[src/rtl/booth_multiplier_param.sv]
// booth_multiplier_param
// Signed (two's complement) sequential Booth multiplier with serial operand
// loading and a two-beat product readout.
//
// Optional build macro: BOOTH_RADIX4_EN
//   undefined : radix-2 Booth, WIDTH iterations in CALC
//   defined   : modified Booth radix-4, WIDTH/2 iterations in CALC
// Both builds produce bit-identical products; only the CALC latency differs.
//
// Parameters:
//   WIDTH    operand width in bits (even, >= 4)
//   CNT_W    iteration counter width
//
// Ports:
//   clk       rising-edge clock
//   rst       asynchronous active-high reset
//   start     begin an operation (sampled only in IDLE)
//   data_in   operand bus: multiplicand in LOAD_X, multiplier in LOAD_Y
//   data_out  product beat: low half in OUT_LO, high half in OUT_HI, else 0
//   done      high while data_out carries a valid product beat
//   busy      high in every state except IDLE
module booth_multiplier_param #(
  parameter int WIDTH = 8,
  parameter int CNT_W = $clog2(WIDTH) + 1
) (
  input  logic             clk,
  input  logic             rst,
  input  logic             start,
  input  logic [WIDTH-1:0] data_in,
  output logic [WIDTH-1:0] data_out,
  output logic             done,
  output logic             busy
);

`ifdef BOOTH_RADIX4_EN
  // One extra guard bit so that +/-2X fits in the accumulator.
  localparam int AW = WIDTH + 3;
  localparam int N  = WIDTH / 2;
`else
  localparam int AW = WIDTH + 2;
  localparam int N  = WIDTH;
`endif

  typedef enum logic [2:0] {
    IDLE,
    LOAD_X,
    LOAD_Y,
    CALC,
    OUT_LO,
    OUT_HI
  } state_t;

  state_t           state;
  logic [WIDTH-1:0] x_reg;
  logic [WIDTH-1:0] y_reg;
  logic [AW-1:0]    a_reg;
  logic             q_reg;
  logic [CNT_W-1:0] cnt;

  logic [AW-1:0]    x_ext;
  logic [AW-1:0]    a_sum;
  logic [AW-1:0]    a_next;
  logic [WIDTH-1:0] y_next;
  logic             q_next;

  assign x_ext = {{(AW-WIDTH){x_reg[WIDTH-1]}}, x_reg};

`ifdef BOOTH_RADIX4_EN
  logic [AW-1:0] x_dbl;

  assign x_dbl = {x_ext[AW-2:0], 1'b0};

  // One radix-4 Booth step: recode {Y[1],Y[0],q(-1)} into 0, +/-X or +/-2X,
  // accumulate, then arithmetic-shift the {A,Y,q} chain right by two.
  always_comb begin
    a_sum = a_reg;
    case ({y_reg[1:0], q_reg})
      3'b001, 3'b010: a_sum = a_reg + x_ext;
      3'b011:         a_sum = a_reg + x_dbl;
      3'b100:         a_sum = a_reg - x_dbl;
      3'b101, 3'b110: a_sum = a_reg - x_ext;
      default:        a_sum = a_reg;
    endcase
    a_next = {{2{a_sum[AW-1]}}, a_sum[AW-1:2]};
    y_next = {a_sum[1:0], y_reg[WIDTH-1:2]};
    q_next = y_reg[1];
  end
`else
  // One radix-2 Booth step: {Y[0],q(-1)} = 01 adds X, 10 subtracts X,
  // then the {A,Y,q} chain is arithmetic-shifted right by one.
  always_comb begin
    a_sum = a_reg;
    case ({y_reg[0], q_reg})
      2'b01:   a_sum = a_reg + x_ext;
      2'b10:   a_sum = a_reg - x_ext;
      default: a_sum = a_reg;
    endcase
    a_next = {a_sum[AW-1], a_sum[AW-1:1]};
    y_next = {a_sum[0], y_reg[WIDTH-1:1]};
    q_next = y_reg[0];
  end
`endif

  // Control FSM and datapath registers. Outputs are registered; data_out and
  // done default to zero and are only driven while a product beat is valid.
  // After the last iteration the product sits in {A[WIDTH-1:0], Y}.
  always_ff @(posedge clk or posedge rst) begin
    if (rst) begin
      state    <= IDLE;
      x_reg    <= '0;
      y_reg    <= '0;
      a_reg    <= '0;
      q_reg    <= 1'b0;
      cnt      <= '0;
      data_out <= '0;
      done     <= 1'b0;
      busy     <= 1'b0;
    end else begin
      data_out <= '0;
      done     <= 1'b0;
      case (state)
        IDLE: begin
          if (start) begin
            state <= LOAD_X;
            busy  <= 1'b1;
          end
        end
        LOAD_X: begin
          x_reg <= data_in;
          state <= LOAD_Y;
        end
        LOAD_Y: begin
          y_reg <= data_in;
          a_reg <= '0;
          q_reg <= 1'b0;
          cnt   <= CNT_W'(N);
          state <= CALC;
        end
        CALC: begin
          if (cnt != '0) begin
            a_reg <= a_next;
            y_reg <= y_next;
            q_reg <= q_next;
            cnt   <= cnt - CNT_W'(1);
          end else begin
            data_out <= y_reg;
            done     <= 1'b1;
            state    <= OUT_LO;
          end
        end
        OUT_LO: begin
          data_out <= a_reg[WIDTH-1:0];
          done     <= 1'b1;
          state    <= OUT_HI;
        end
        OUT_HI: begin
          busy  <= 1'b0;
          state <= IDLE;
        end
        default: begin
          busy  <= 1'b0;
          state <= IDLE;
        end
      endcase
    end
  end

endmodule

[config.mk]
export PLATFORM = ihp-sg13g2
export DESIGN_NAME = booth_multiplier_param
export DESIGN_NICKNAME = d
export VERILOG_FILES = /design/src/rtl/booth_multiplier_param.sv
export SDC_FILE = /design/constraint.sdc
export NUM_CORES = 1
export LEC_CHECK = 0
export BUFFER_PORTS_ARGS = -buffer_cell sg13g2_buf_2
export CAP_MARGIN = 25
export CORE_ASPECT_RATIO = 0.5
export CORE_MARGIN = 25
export CORE_UTILIZATION = 50
export CTS_CLUSTER_SIZE = 5
export DETAILED_ROUTE_END_ITERATION = 6
export GPL_TIMING_DRIVEN = 0
export PLACE_DENSITY = 0.69
export SLEW_MARGIN = 20
export SYNTH_ARGS = -nofsm -noshare
export SYNTH_HDL_FRONTEND = slang
export SYNTH_SLANG_ARGS = --single-unit
[constraint.sdc]
create_clock -name clk -period 2.1 [get_ports clk]
set_clock_uncertainty 0.1 [all_clocks]
set_input_delay 0.63 -clock clk [delete_from_list [all_inputs] [get_ports clk]]
set_output_delay 0.63 -clock clk [all_outputs]
set_load 0.03 [all_outputs]
**Word-level counts from Yosys, hierarchy flattened**

Cells that the tools add are included.

- Word-level logic and storage cells: 47
- Register bits after elaboration: 44
- Bits in latches: 0
- Input port bits: 11
- ROM bits: 0
- Memory bits (writable): 0
- Memories: 0
- Output and inout bits: 10

- Divide/modulo/power cells: 0
- Multiply operators: 0
- Equality and inequality tests: 9
- Add/sub/neg operators: 3
- Shift operators: 0
- Mux-type cells: 18
- Bitwise logic cells: 1
- $lt $le $gt $ge: 0
- Reductions and logical operators: 7

Operator list:

| kind | number |
|---|---|
| case mux 10 bit (2 select lines) | 2 |
| case mux 8 bit (2 select lines) | 2 |
| 2-to-1 mux 8 bit | 2 |
| case mux 3 bit (5 select lines) | 1 |
| adder 10 bit | 1 |
| 2-to-1 mux 10 bit | 1 |
| subtractor 10 bit | 1 |
| case mux 4 bit (2 select lines) | 1 |
| == test 3 x 2 -> 1 bit (second input constant) | 2 |
| 2-to-1 mux 3 bit | 2 |
| inequality test 2 bit (second input constant) | 3 |
| case mux 1 bit (2 select lines) | 3 |
| AND reduction 2 bit | 3 |
| 2-to-1 mux 4 bit | 1 |
| nonzero test 4 bit | 1 |
| OR reduction 4 bit | 1 |
| subtractor 4 x 1 -> 4 bit (second input constant) | 1 |
| == test 3 x 1 -> 1 bit (second input constant) | 1 |
| == test 3 bit (second input constant) | 1 |
| logical NOT 3 bit | 1 |
| 2-to-1 mux 1 bit | 3 |
| == test 2 x 1 -> 1 bit (second input constant) | 1 |
| == test 2 bit (second input constant) | 1 |
| nonzero test 2 bit | 1 |
| inverter 1 bit | 1 |

**Longest topological paths before layout**

Gate-level depths: netlist (run 1).

- Depth in word-level cells: 4
- Depth in mapped cells: 13
- Mapped depth without buffers: 11

**Worst setup path after synthesis (run 1)**

Ideal clock, no wire load.

- Path kind: register to register
- From: reg q_reg
- To: reg a_reg[7]
- Stages on the path, launching flop included: 14
- Buffers on the path: 2
- Library setup time: 0.119 ns
- Clock period less this slack: 1.816 ns
- Required time: 1.881 ns
- Path slack: 0.284 ns
- Arrival time: 1.597 ns
- Cell sequence: dfrbpq_1 -> nand2b_2 -> buf_8 -> nor3_1 -> or3_1 -> a221oi_1 -> buf_2 -> a21o_1 -> nand3_1 -> a21o_1 -> nand3b_1 -> mux2_1 -> mux2_1 -> nand2_2

- Longest elaborated chain between the ends: 4
- Elaborated cells on any way between the ends: 5
- Classes of those cells: eq/ne (2); mux (3)

RTL lines:

| item | RTL line | RTL |
|---|---|---|
| start: declaration | 57 | `logic q_reg;` |
| start signal: assignment | 143 | `q_reg <= q_next;` |
| == test 2 bit or == test 2 x 1 -> 1 bit (tied branches) | 93 | `case ({y_reg[0], q_reg})` |
| case mux 10 bit (2 select lines) * | 93 |  |
| 2-to-1 mux 10 bit * | 140 | `if (cnt != '0) begin` |
| case mux 10 bit (2 select lines) * | 121 | `case (state)` |
| end signal: assignment | 141 | `a_reg <= a_next;` |
| end: declaration | 56 | `logic [AW-1:0] a_reg;` |

Every way passes the cells marked *; elsewhere a longest branch is shown, timed or not. The select of a mux whose other input is x is not followed.
A chain may end at the register's enable or synchronous reset.

**Final worst setup path (run 1)**

- From: reg x_reg[2]
- To: reg a_reg[7]

- Longest elaborated chain between the ends: 4
- Elaborated cells on any way between the ends: 5
- Classes of those cells: add/sub (2); mux (3)

RTL lines:

| item | RTL line | RTL |
|---|---|---|
| start: declaration | 54 | `logic [WIDTH-1:0] x_reg;` |
| start signal: assignment | 129 | `x_reg <= data_in;` |
| subtractor 10 bit or adder 10 bit (tied branches) | 95, 94 |  |
| case mux 10 bit (2 select lines) * | 93 |  |
| 2-to-1 mux 10 bit * | 140 |  |
| case mux 10 bit (2 select lines) * | 121 |  |

Marks and branches as above.

==> results of run 1 <==
synthesized netlist by cell type, types with 4 or more instances:
master	number	share of area (%)
a21o_1	7	1.8
a21oi_1	19	3.5
a221oi_1	4	1.2
a22oi_1	13	2.9
and2_1	12	2.2
buf_1	14	2.1
buf_8	4	1.9
dfrbpq_1	43	43
inv_1	21	2.3
mux2_1	12	4.5
nand2_1	33	4.9
nand2b_1	5	0.93
nand3_1	10	1.9
nand4_1	7	1.6
nor2_1	23	3.4
nor2b_1	9	1.7
nor3_1	13	2.4
o21ai_1	36	6.7
or2_1	8	1.5
xnor2_1	10	3.0
xor2_1	8	2.4
layer usage:
metal | vias to the layer above | wire length [um] | track usage, %
Metal3 | 65 | 4690 | 10.2
Metal5 | - | 0 | 0
Metal1 | 1299 | - | -
Metal2 | 1125 | 5130 | 14.7
Metal4 | 0 | 266 | 0
cells by family after synthesis:
family                 after synthesis
XOR/XNOR                            18
buffers and inverters               43
flip-flops                          43
multiplexers                        12
AO/OA/AOI/OAI                       79
AND/OR/NAND/NOR                    131
worst reg2reg max path: cells and delay by family, from the launching register on:
family / cells / stage delay [ns]
compound gates: 5 / 0.58
simple gates: 4 / 0.41
mux: 2 / 0.34
buf+inv: 2 / 0.25
flops: 1 / 0.23
worst max path at each step:
stage	start	end	slack (ns)	cells past startpoint
final	x_reg[2]	a_reg[7]	0.1	13
after global routing	x_reg[2]	a_reg[7]	-0.003	12
after CTS	y_reg[0]	a_reg[7]	0.006	14
after detailed placement	q_reg	a_reg[7]	-0.13	15
after global placement	rst	x_reg[1]	0.06	2
after floorplan	q_reg	a_reg[7]	0.28	13
metrics by stage:
step | cells | utilization, % | hold slack, ns | instance area [um2]
2_1_floorplan | 326 | - | 0.172 | 4870
3_3_place_gp | 346 | 53.5 | 0.182 | 5050
3_5_place_dp | 374 | 55.6 | 0.186 | 5250
4_1_cts | 392 | 58.7 | 0.194 | 5540
5_1_grt | 401 | 60.5 | 0.208 | 5710
6_report | 401 | 60.5 | 0.199 | 5710
power by group through the flow:
stage / clock, mW / sequential, mW / combinational, mW
floorplan: 0 / 1.74 / 1.44
global placement: 0 / 1.74 / 1.80
detailed placement: 0 / 1.75 / 1.96
CTS: 0.545 / 1.74 / 2.01
global route: 0.582 / 1.78 / 2.40
finish: 0.541 / 1.75 / 2.17
layout make-up:
cell class	instances	area (um2)
Clock inverter	5	27.2
Buffer	22	252
Inverter	21	114
Clock buffer	9	212
Multi-Input combinational cell	240	2430
Timing Repair Buffer	61	562
Fill cell	510	3720
Sequential cell	43	2120
timing repair:
action | 4_1_cts | 5_1_grt
setup buffers | 4 | 9
pin swaps | 1 | 9
gates resized for setup | 8 | 19
endpoints found under the setup margin | 4 | 5
==> results.yml, run 1 <==
run_status:
  status: "finished, final reports clean"
global_routing:
  grt_max_degree: 9
  grt_overflow_total: 0
  grt_pass1_wl_mm: 16.0
  grt_pass1_vias: 2493
  antenna_found_initial: 0
  grt.total_usage_pct: 6.09
critical_path:
  cp_max_fo: 8
  slowest_stage: "dfrbpq_2"
  path_cells: "or4_1, buf_1, a21o_1, a21oi_1, o21ai_1, a21o_1, nand3_1, buf_4, a21o_1, nand3b_1, mux2_1, mux2_1, nand2_2"
  crit_type: "reg -> reg"
  end_kind: "flip-flop"
  r2r-start: "x_reg[2]"
  r2r_end: "a_reg[7]"
  r2r_cells: 13
  cpMostUsedCell: "a21o_1"
  crit_buf_inv: 2
  max_stage_delay_ns: 0.23
  cpLargestDelayFamily: "compound AO/OA/AOI/OAI gates"
  rrSetupSlack_ns: 0.1
  worstPathRequired_ns: 2.05
  worst_ep_arrival_time_ns: 1.96
  startpoint_type: "flip-flop"
clock_network:
  clock_path_buffers: 2
  insertion_delay_ns: 0.17
  cts_tree: "built"
  clkSinkCount: 43
  cts_root_buf: "buf_8"
  clk_pin_slew_ns: 0.03
  cts_hold_buf: 0
  cts_buffers: 9
  htree_levels: 3
power:
  clkPwrFrac_pct: 12.1
  powerDensity_mw_per_mm2: 782
  internal_power_mw: 2.87
  power_frac_comb_pct: 48.7
  p_switching_mw: 1.60
  switching_share_pct: 35.8
  power_frac_seq_pct: 39.2
  p_leak_nw: 266
  p_total_mw: 4.47
  peakVddDrop_mv: 9.35
die:
  dieArea_mm2: 0.0227
  fp.dieW_um: 190
  num_tap_cells: 0
  core.rowCount: 18
  coreArea_mm2: 0.00944
  die_y_um: 120
  num_io_pins: 21
  floorplan.initialDensity_pct: 51.6
hold_path:
  min-delay-start: "y_reg[4]"
  hold_path_end: "y_reg[4]"
  worstHoldPathCells: 2
  min_path_type: "reg -> reg"
sta:
  tns_ns: 0
  drv_fanout: 0
  worstMarginPinSlew_ns: 0.363
  period_share_pct: 95.5
  fin_crit_ns: 2.00
  final_hold_viol_count: 0
  fin_ws_ns: 0.0955
  clock.fmax_mhz: 499
  maxSlewHeadroom_pct: 85.5
  setup_viol: 0
  drv_slew: 0
final_layout:
  area.growth.synth_to_final_pct: 17.4
  diodes: 0
  largest_reg_flops: 9
  layout_commonest_cell: "buf_1"
  num-nets-final: 409
  layout-drive-gt1-share_pct: 14.2
  layout_common_cells: "47 x buf_1, 37 x dfrbpq_1, 36 x o21ai_1, 32 x nand2_1, 26 x inv_1"
synth:
  yosys.area_share.simple_pct: 23.5
  synth-main-ff-cell: "dfrbpq_1"
  synth_comb_area_leader: "simple AND/OR/NAND/NOR gates"
  yosys_register_bits: 43
  synth-xor-area-share_pct: 5.37
  ys_types: 29
  ys_warn_count: 1
  synth-seq-area-share_pct: 43.3
  synthMuxAreaShare_pct: 4.47
  avgSynthCellArea_um2: 14.9
  synth_compound_area_share_pct: 16.2
  syn_area_mm2: 0.00487
  syn_nets: 337
  syn_inst: 326
route:
  routedWlPerCell_um: 25.1
  drt_first_pass_iters: 4
  ant_nets: 0
  drt_iter0_markers: 122
  drc_errors: 0
  via_per_inst: 6.21
  drt-total-wl_mm: 10.1
  vias: 2489
placement:
  numPortBuffers: 20
  place_congestion: 0.484
  place_ws_ns: -0.128
  dp.final_hpwl_mm: 7.64
flow_run:
  cap_violations: 0
Note: power is estimated with default switching activity, not from simulation.
==> inputs of run 2 (changes only) <==
CELL_PAD_IN_SITES_DETAIL_PLACEMENT = 1   (was unset)
CELL_PAD_IN_SITES_GLOBAL_PLACEMENT = 1   (was unset)
CORE_UTILIZATION = 48   (was 50)
PLACE_DENSITY = unset   (was 0.69)
PLACE_DENSITY_LB_ADDON = 0.1   (was unset)
REMOVE_ABC_BUFFERS = 1   (was unset)
==> run 2 against run 1 <==
Compared with the run above: the flow now finishes with violations (negative setup slack); sequential share of layout area rose by 0.98 points; final cell count fell by 2.7%; wire length rose by 10%; global-route usage rose by 0.32 points; cell area fell by 2.7%; count of clock-buffer cells in the layout did not move; flip-flop and latch count did not move; first-iteration DRC count rose by 30%; register-to-register slack got worse by 0.11 ns; non-clock buffer count fell by 11; critical path depth rose by 1; largest cell class unchanged.
==> results.yml, run 2 (synthesis gave the netlist of run 1 again) <==
run_status:
  status: "complete, but fails checks"
  violations: "negative setup slack"
route:
  routedWlPerCell_um: 28.5
  drc_errors: 0
  ant_nets: 0
  drt_iter0_markers: 159
  drt_first_pass_iters: 4
  via_per_inst: 6.34
  drt-total-wl_mm: 11.1
  vias: 2474
critical_path:
  end_kind: "flip-flop"
  worstPathRequired_ns: 2.05
  r2r-start: "x_reg[1]"
  startpoint_type: "flip-flop"
  crit_type: "reg -> reg"
  critPathLaunch: "x_reg[1]"
  cp_max_fo: 6
  worst_ep_arrival_time_ns: 2.07
die:
  fp.dieW_um: 192
  num_tap_cells: 0
  coreArea_mm2: 0.00963
  die_y_um: 121
  floorplan.initialDensity_pct: 50.5
  core.rowCount: 18
  num_io_pins: 21
  dieArea_mm2: 0.0233
sta:
  worstMarginPinSlew_ns: 0.335
  drv_fanout: 0
  period_share_pct: 101
  maxSlewHeadroom_pct: 86.6
  drv_slew: 0
  rsz0062_at_grt: "yes"
  final_hold_viol_count: 0
  fin_crit_ns: 2.12
  tns_ns: -0.0156
  clock.fmax_mhz: 473
  fin_ws_ns: -0.0156
  setup_viol: 1
clock_network:
  clock_path_buffers: 2
  cts_root_buf: "buf_8"
  clkSinkCount: 43
  cts_buffers: 9
  insertion_delay_ns: 0.17
  cts_hold_buf: 0
  cts_tree: "built"
  htree_levels: 3
  clk_pin_slew_ns: 0.03
power:
  p_total_mw: 4.45
  powerDensity_mw_per_mm2: 800
  p_leak_nw: 244
  peakVddDrop_mv: 8.38
placement:
  place_congestion: 0.453
  placed_cell_area_mm2: 0.00507
  dp.final_hpwl_mm: 8.35
  numPortBuffers: 20
  place_ws_ns: -0.461
final_layout:
  design_area_mm2: 0.00556
  diodes: 0
  largest_reg_flops: 9
  layout_commonest_cell: "buf_1"
  layout-drive-gt1-share_pct: 14.1
  area.growth.synth_to_final_pct: 14.3
  layout_common_cells: "41 x buf_1, 38 x dfrbpq_1, 36 x o21ai_1, 33 x nand2_1, 26 x inv_1"
  num-nets-final: 398
  utilization_pct: 57.7
hold_path:
  min_path_type: "reg -> reg"
  min-delay-start: "y_reg[1]"
global_routing:
  grt_max_degree: 9
  grt_pass1_vias: 2616
  grt_overflow_total: 0
  grt_pass1_wl_mm: 17.2
  grt.total_usage_pct: 6.41
  antenna_found_initial: 0
flow_run:
  cap_violations: 0
==> run 2: final timing paths <==
path / slack, ns / endpoint / cells past startpoint
worst max register to register: -0.02 / a_reg[7] / 14
max in group asynchronous: 0.78 / y_reg[7] / 4
worst min register to register: 0.21 / y_reg[1] / 2
worst min-delay path: 0.21 / y_reg[1] / 2
min in group asynchronous: 0.76 / y_reg[4] / 3
worst max-delay path: -0.02 / a_reg[7] / 14
==> run 2: repair_timing <==
item / 4_1_cts / 5_1_grt
pin swaps: 5 / 7
hold endpoints to repair: 0 / 0
endpoints found under the setup margin: 7 / 5
resized for setup: 13 / 18
setup buffers: 5 / 15
==> run 2: cell type report <==
class	count	area (um2)
clock buffer	9	212
clock inverter	5	27.2
fill	669	4070
inverter	21	114
multi-input combinational	240	2440
sequential	43	2120
timing repair buffer	72	648
==> run 2: power breakdown <==
group          switching [mW]  internal (mW)
logic                    1.22          0.900
clock network           0.218          0.322
registers               0.216           1.57
total                    1.65           2.80
==> run 2: layer usage <==
layer | routed length, um | GRT usage (%) | part of all wire, %
Metal5 | 0 | 0 | 0
Metal4 | 202 | 0 | 1.8
Metal3 | 4940 | 10.3 | 44
Metal2 | 5980 | 16.1 | 54
==> run 2: worst max-delay path, cell delays in order (launching register included) <==
cell	delay (ns)
dfrbpq_2	0.23
buf_1	0.10
nor2b_2	0.12
nand4_1	0.15
and2_1	0.12
a221oi_1	0.15
buf_2	0.14
a21o_1	0.11
nand3_1	0.09
buf_4	0.11
a21o_1	0.12
nand3b_1	0.08
mux2_1	0.18
mux2_1	0.15
nand2_2	0.05
==> run 2: through the flow <==
| step | std cells | hold WS (ns) |
|---|---|---|
| 3_3_place_gp | 324 | 0.188 |
| 6_report | 390 | 0.208 |
| 4_1_cts | 378 | 0.207 |
| 5_1_grt | 390 | 0.224 |
| 2_1_floorplan | 304 | 0.172 |
| 3_5_place_dp | 360 | 0.201 |
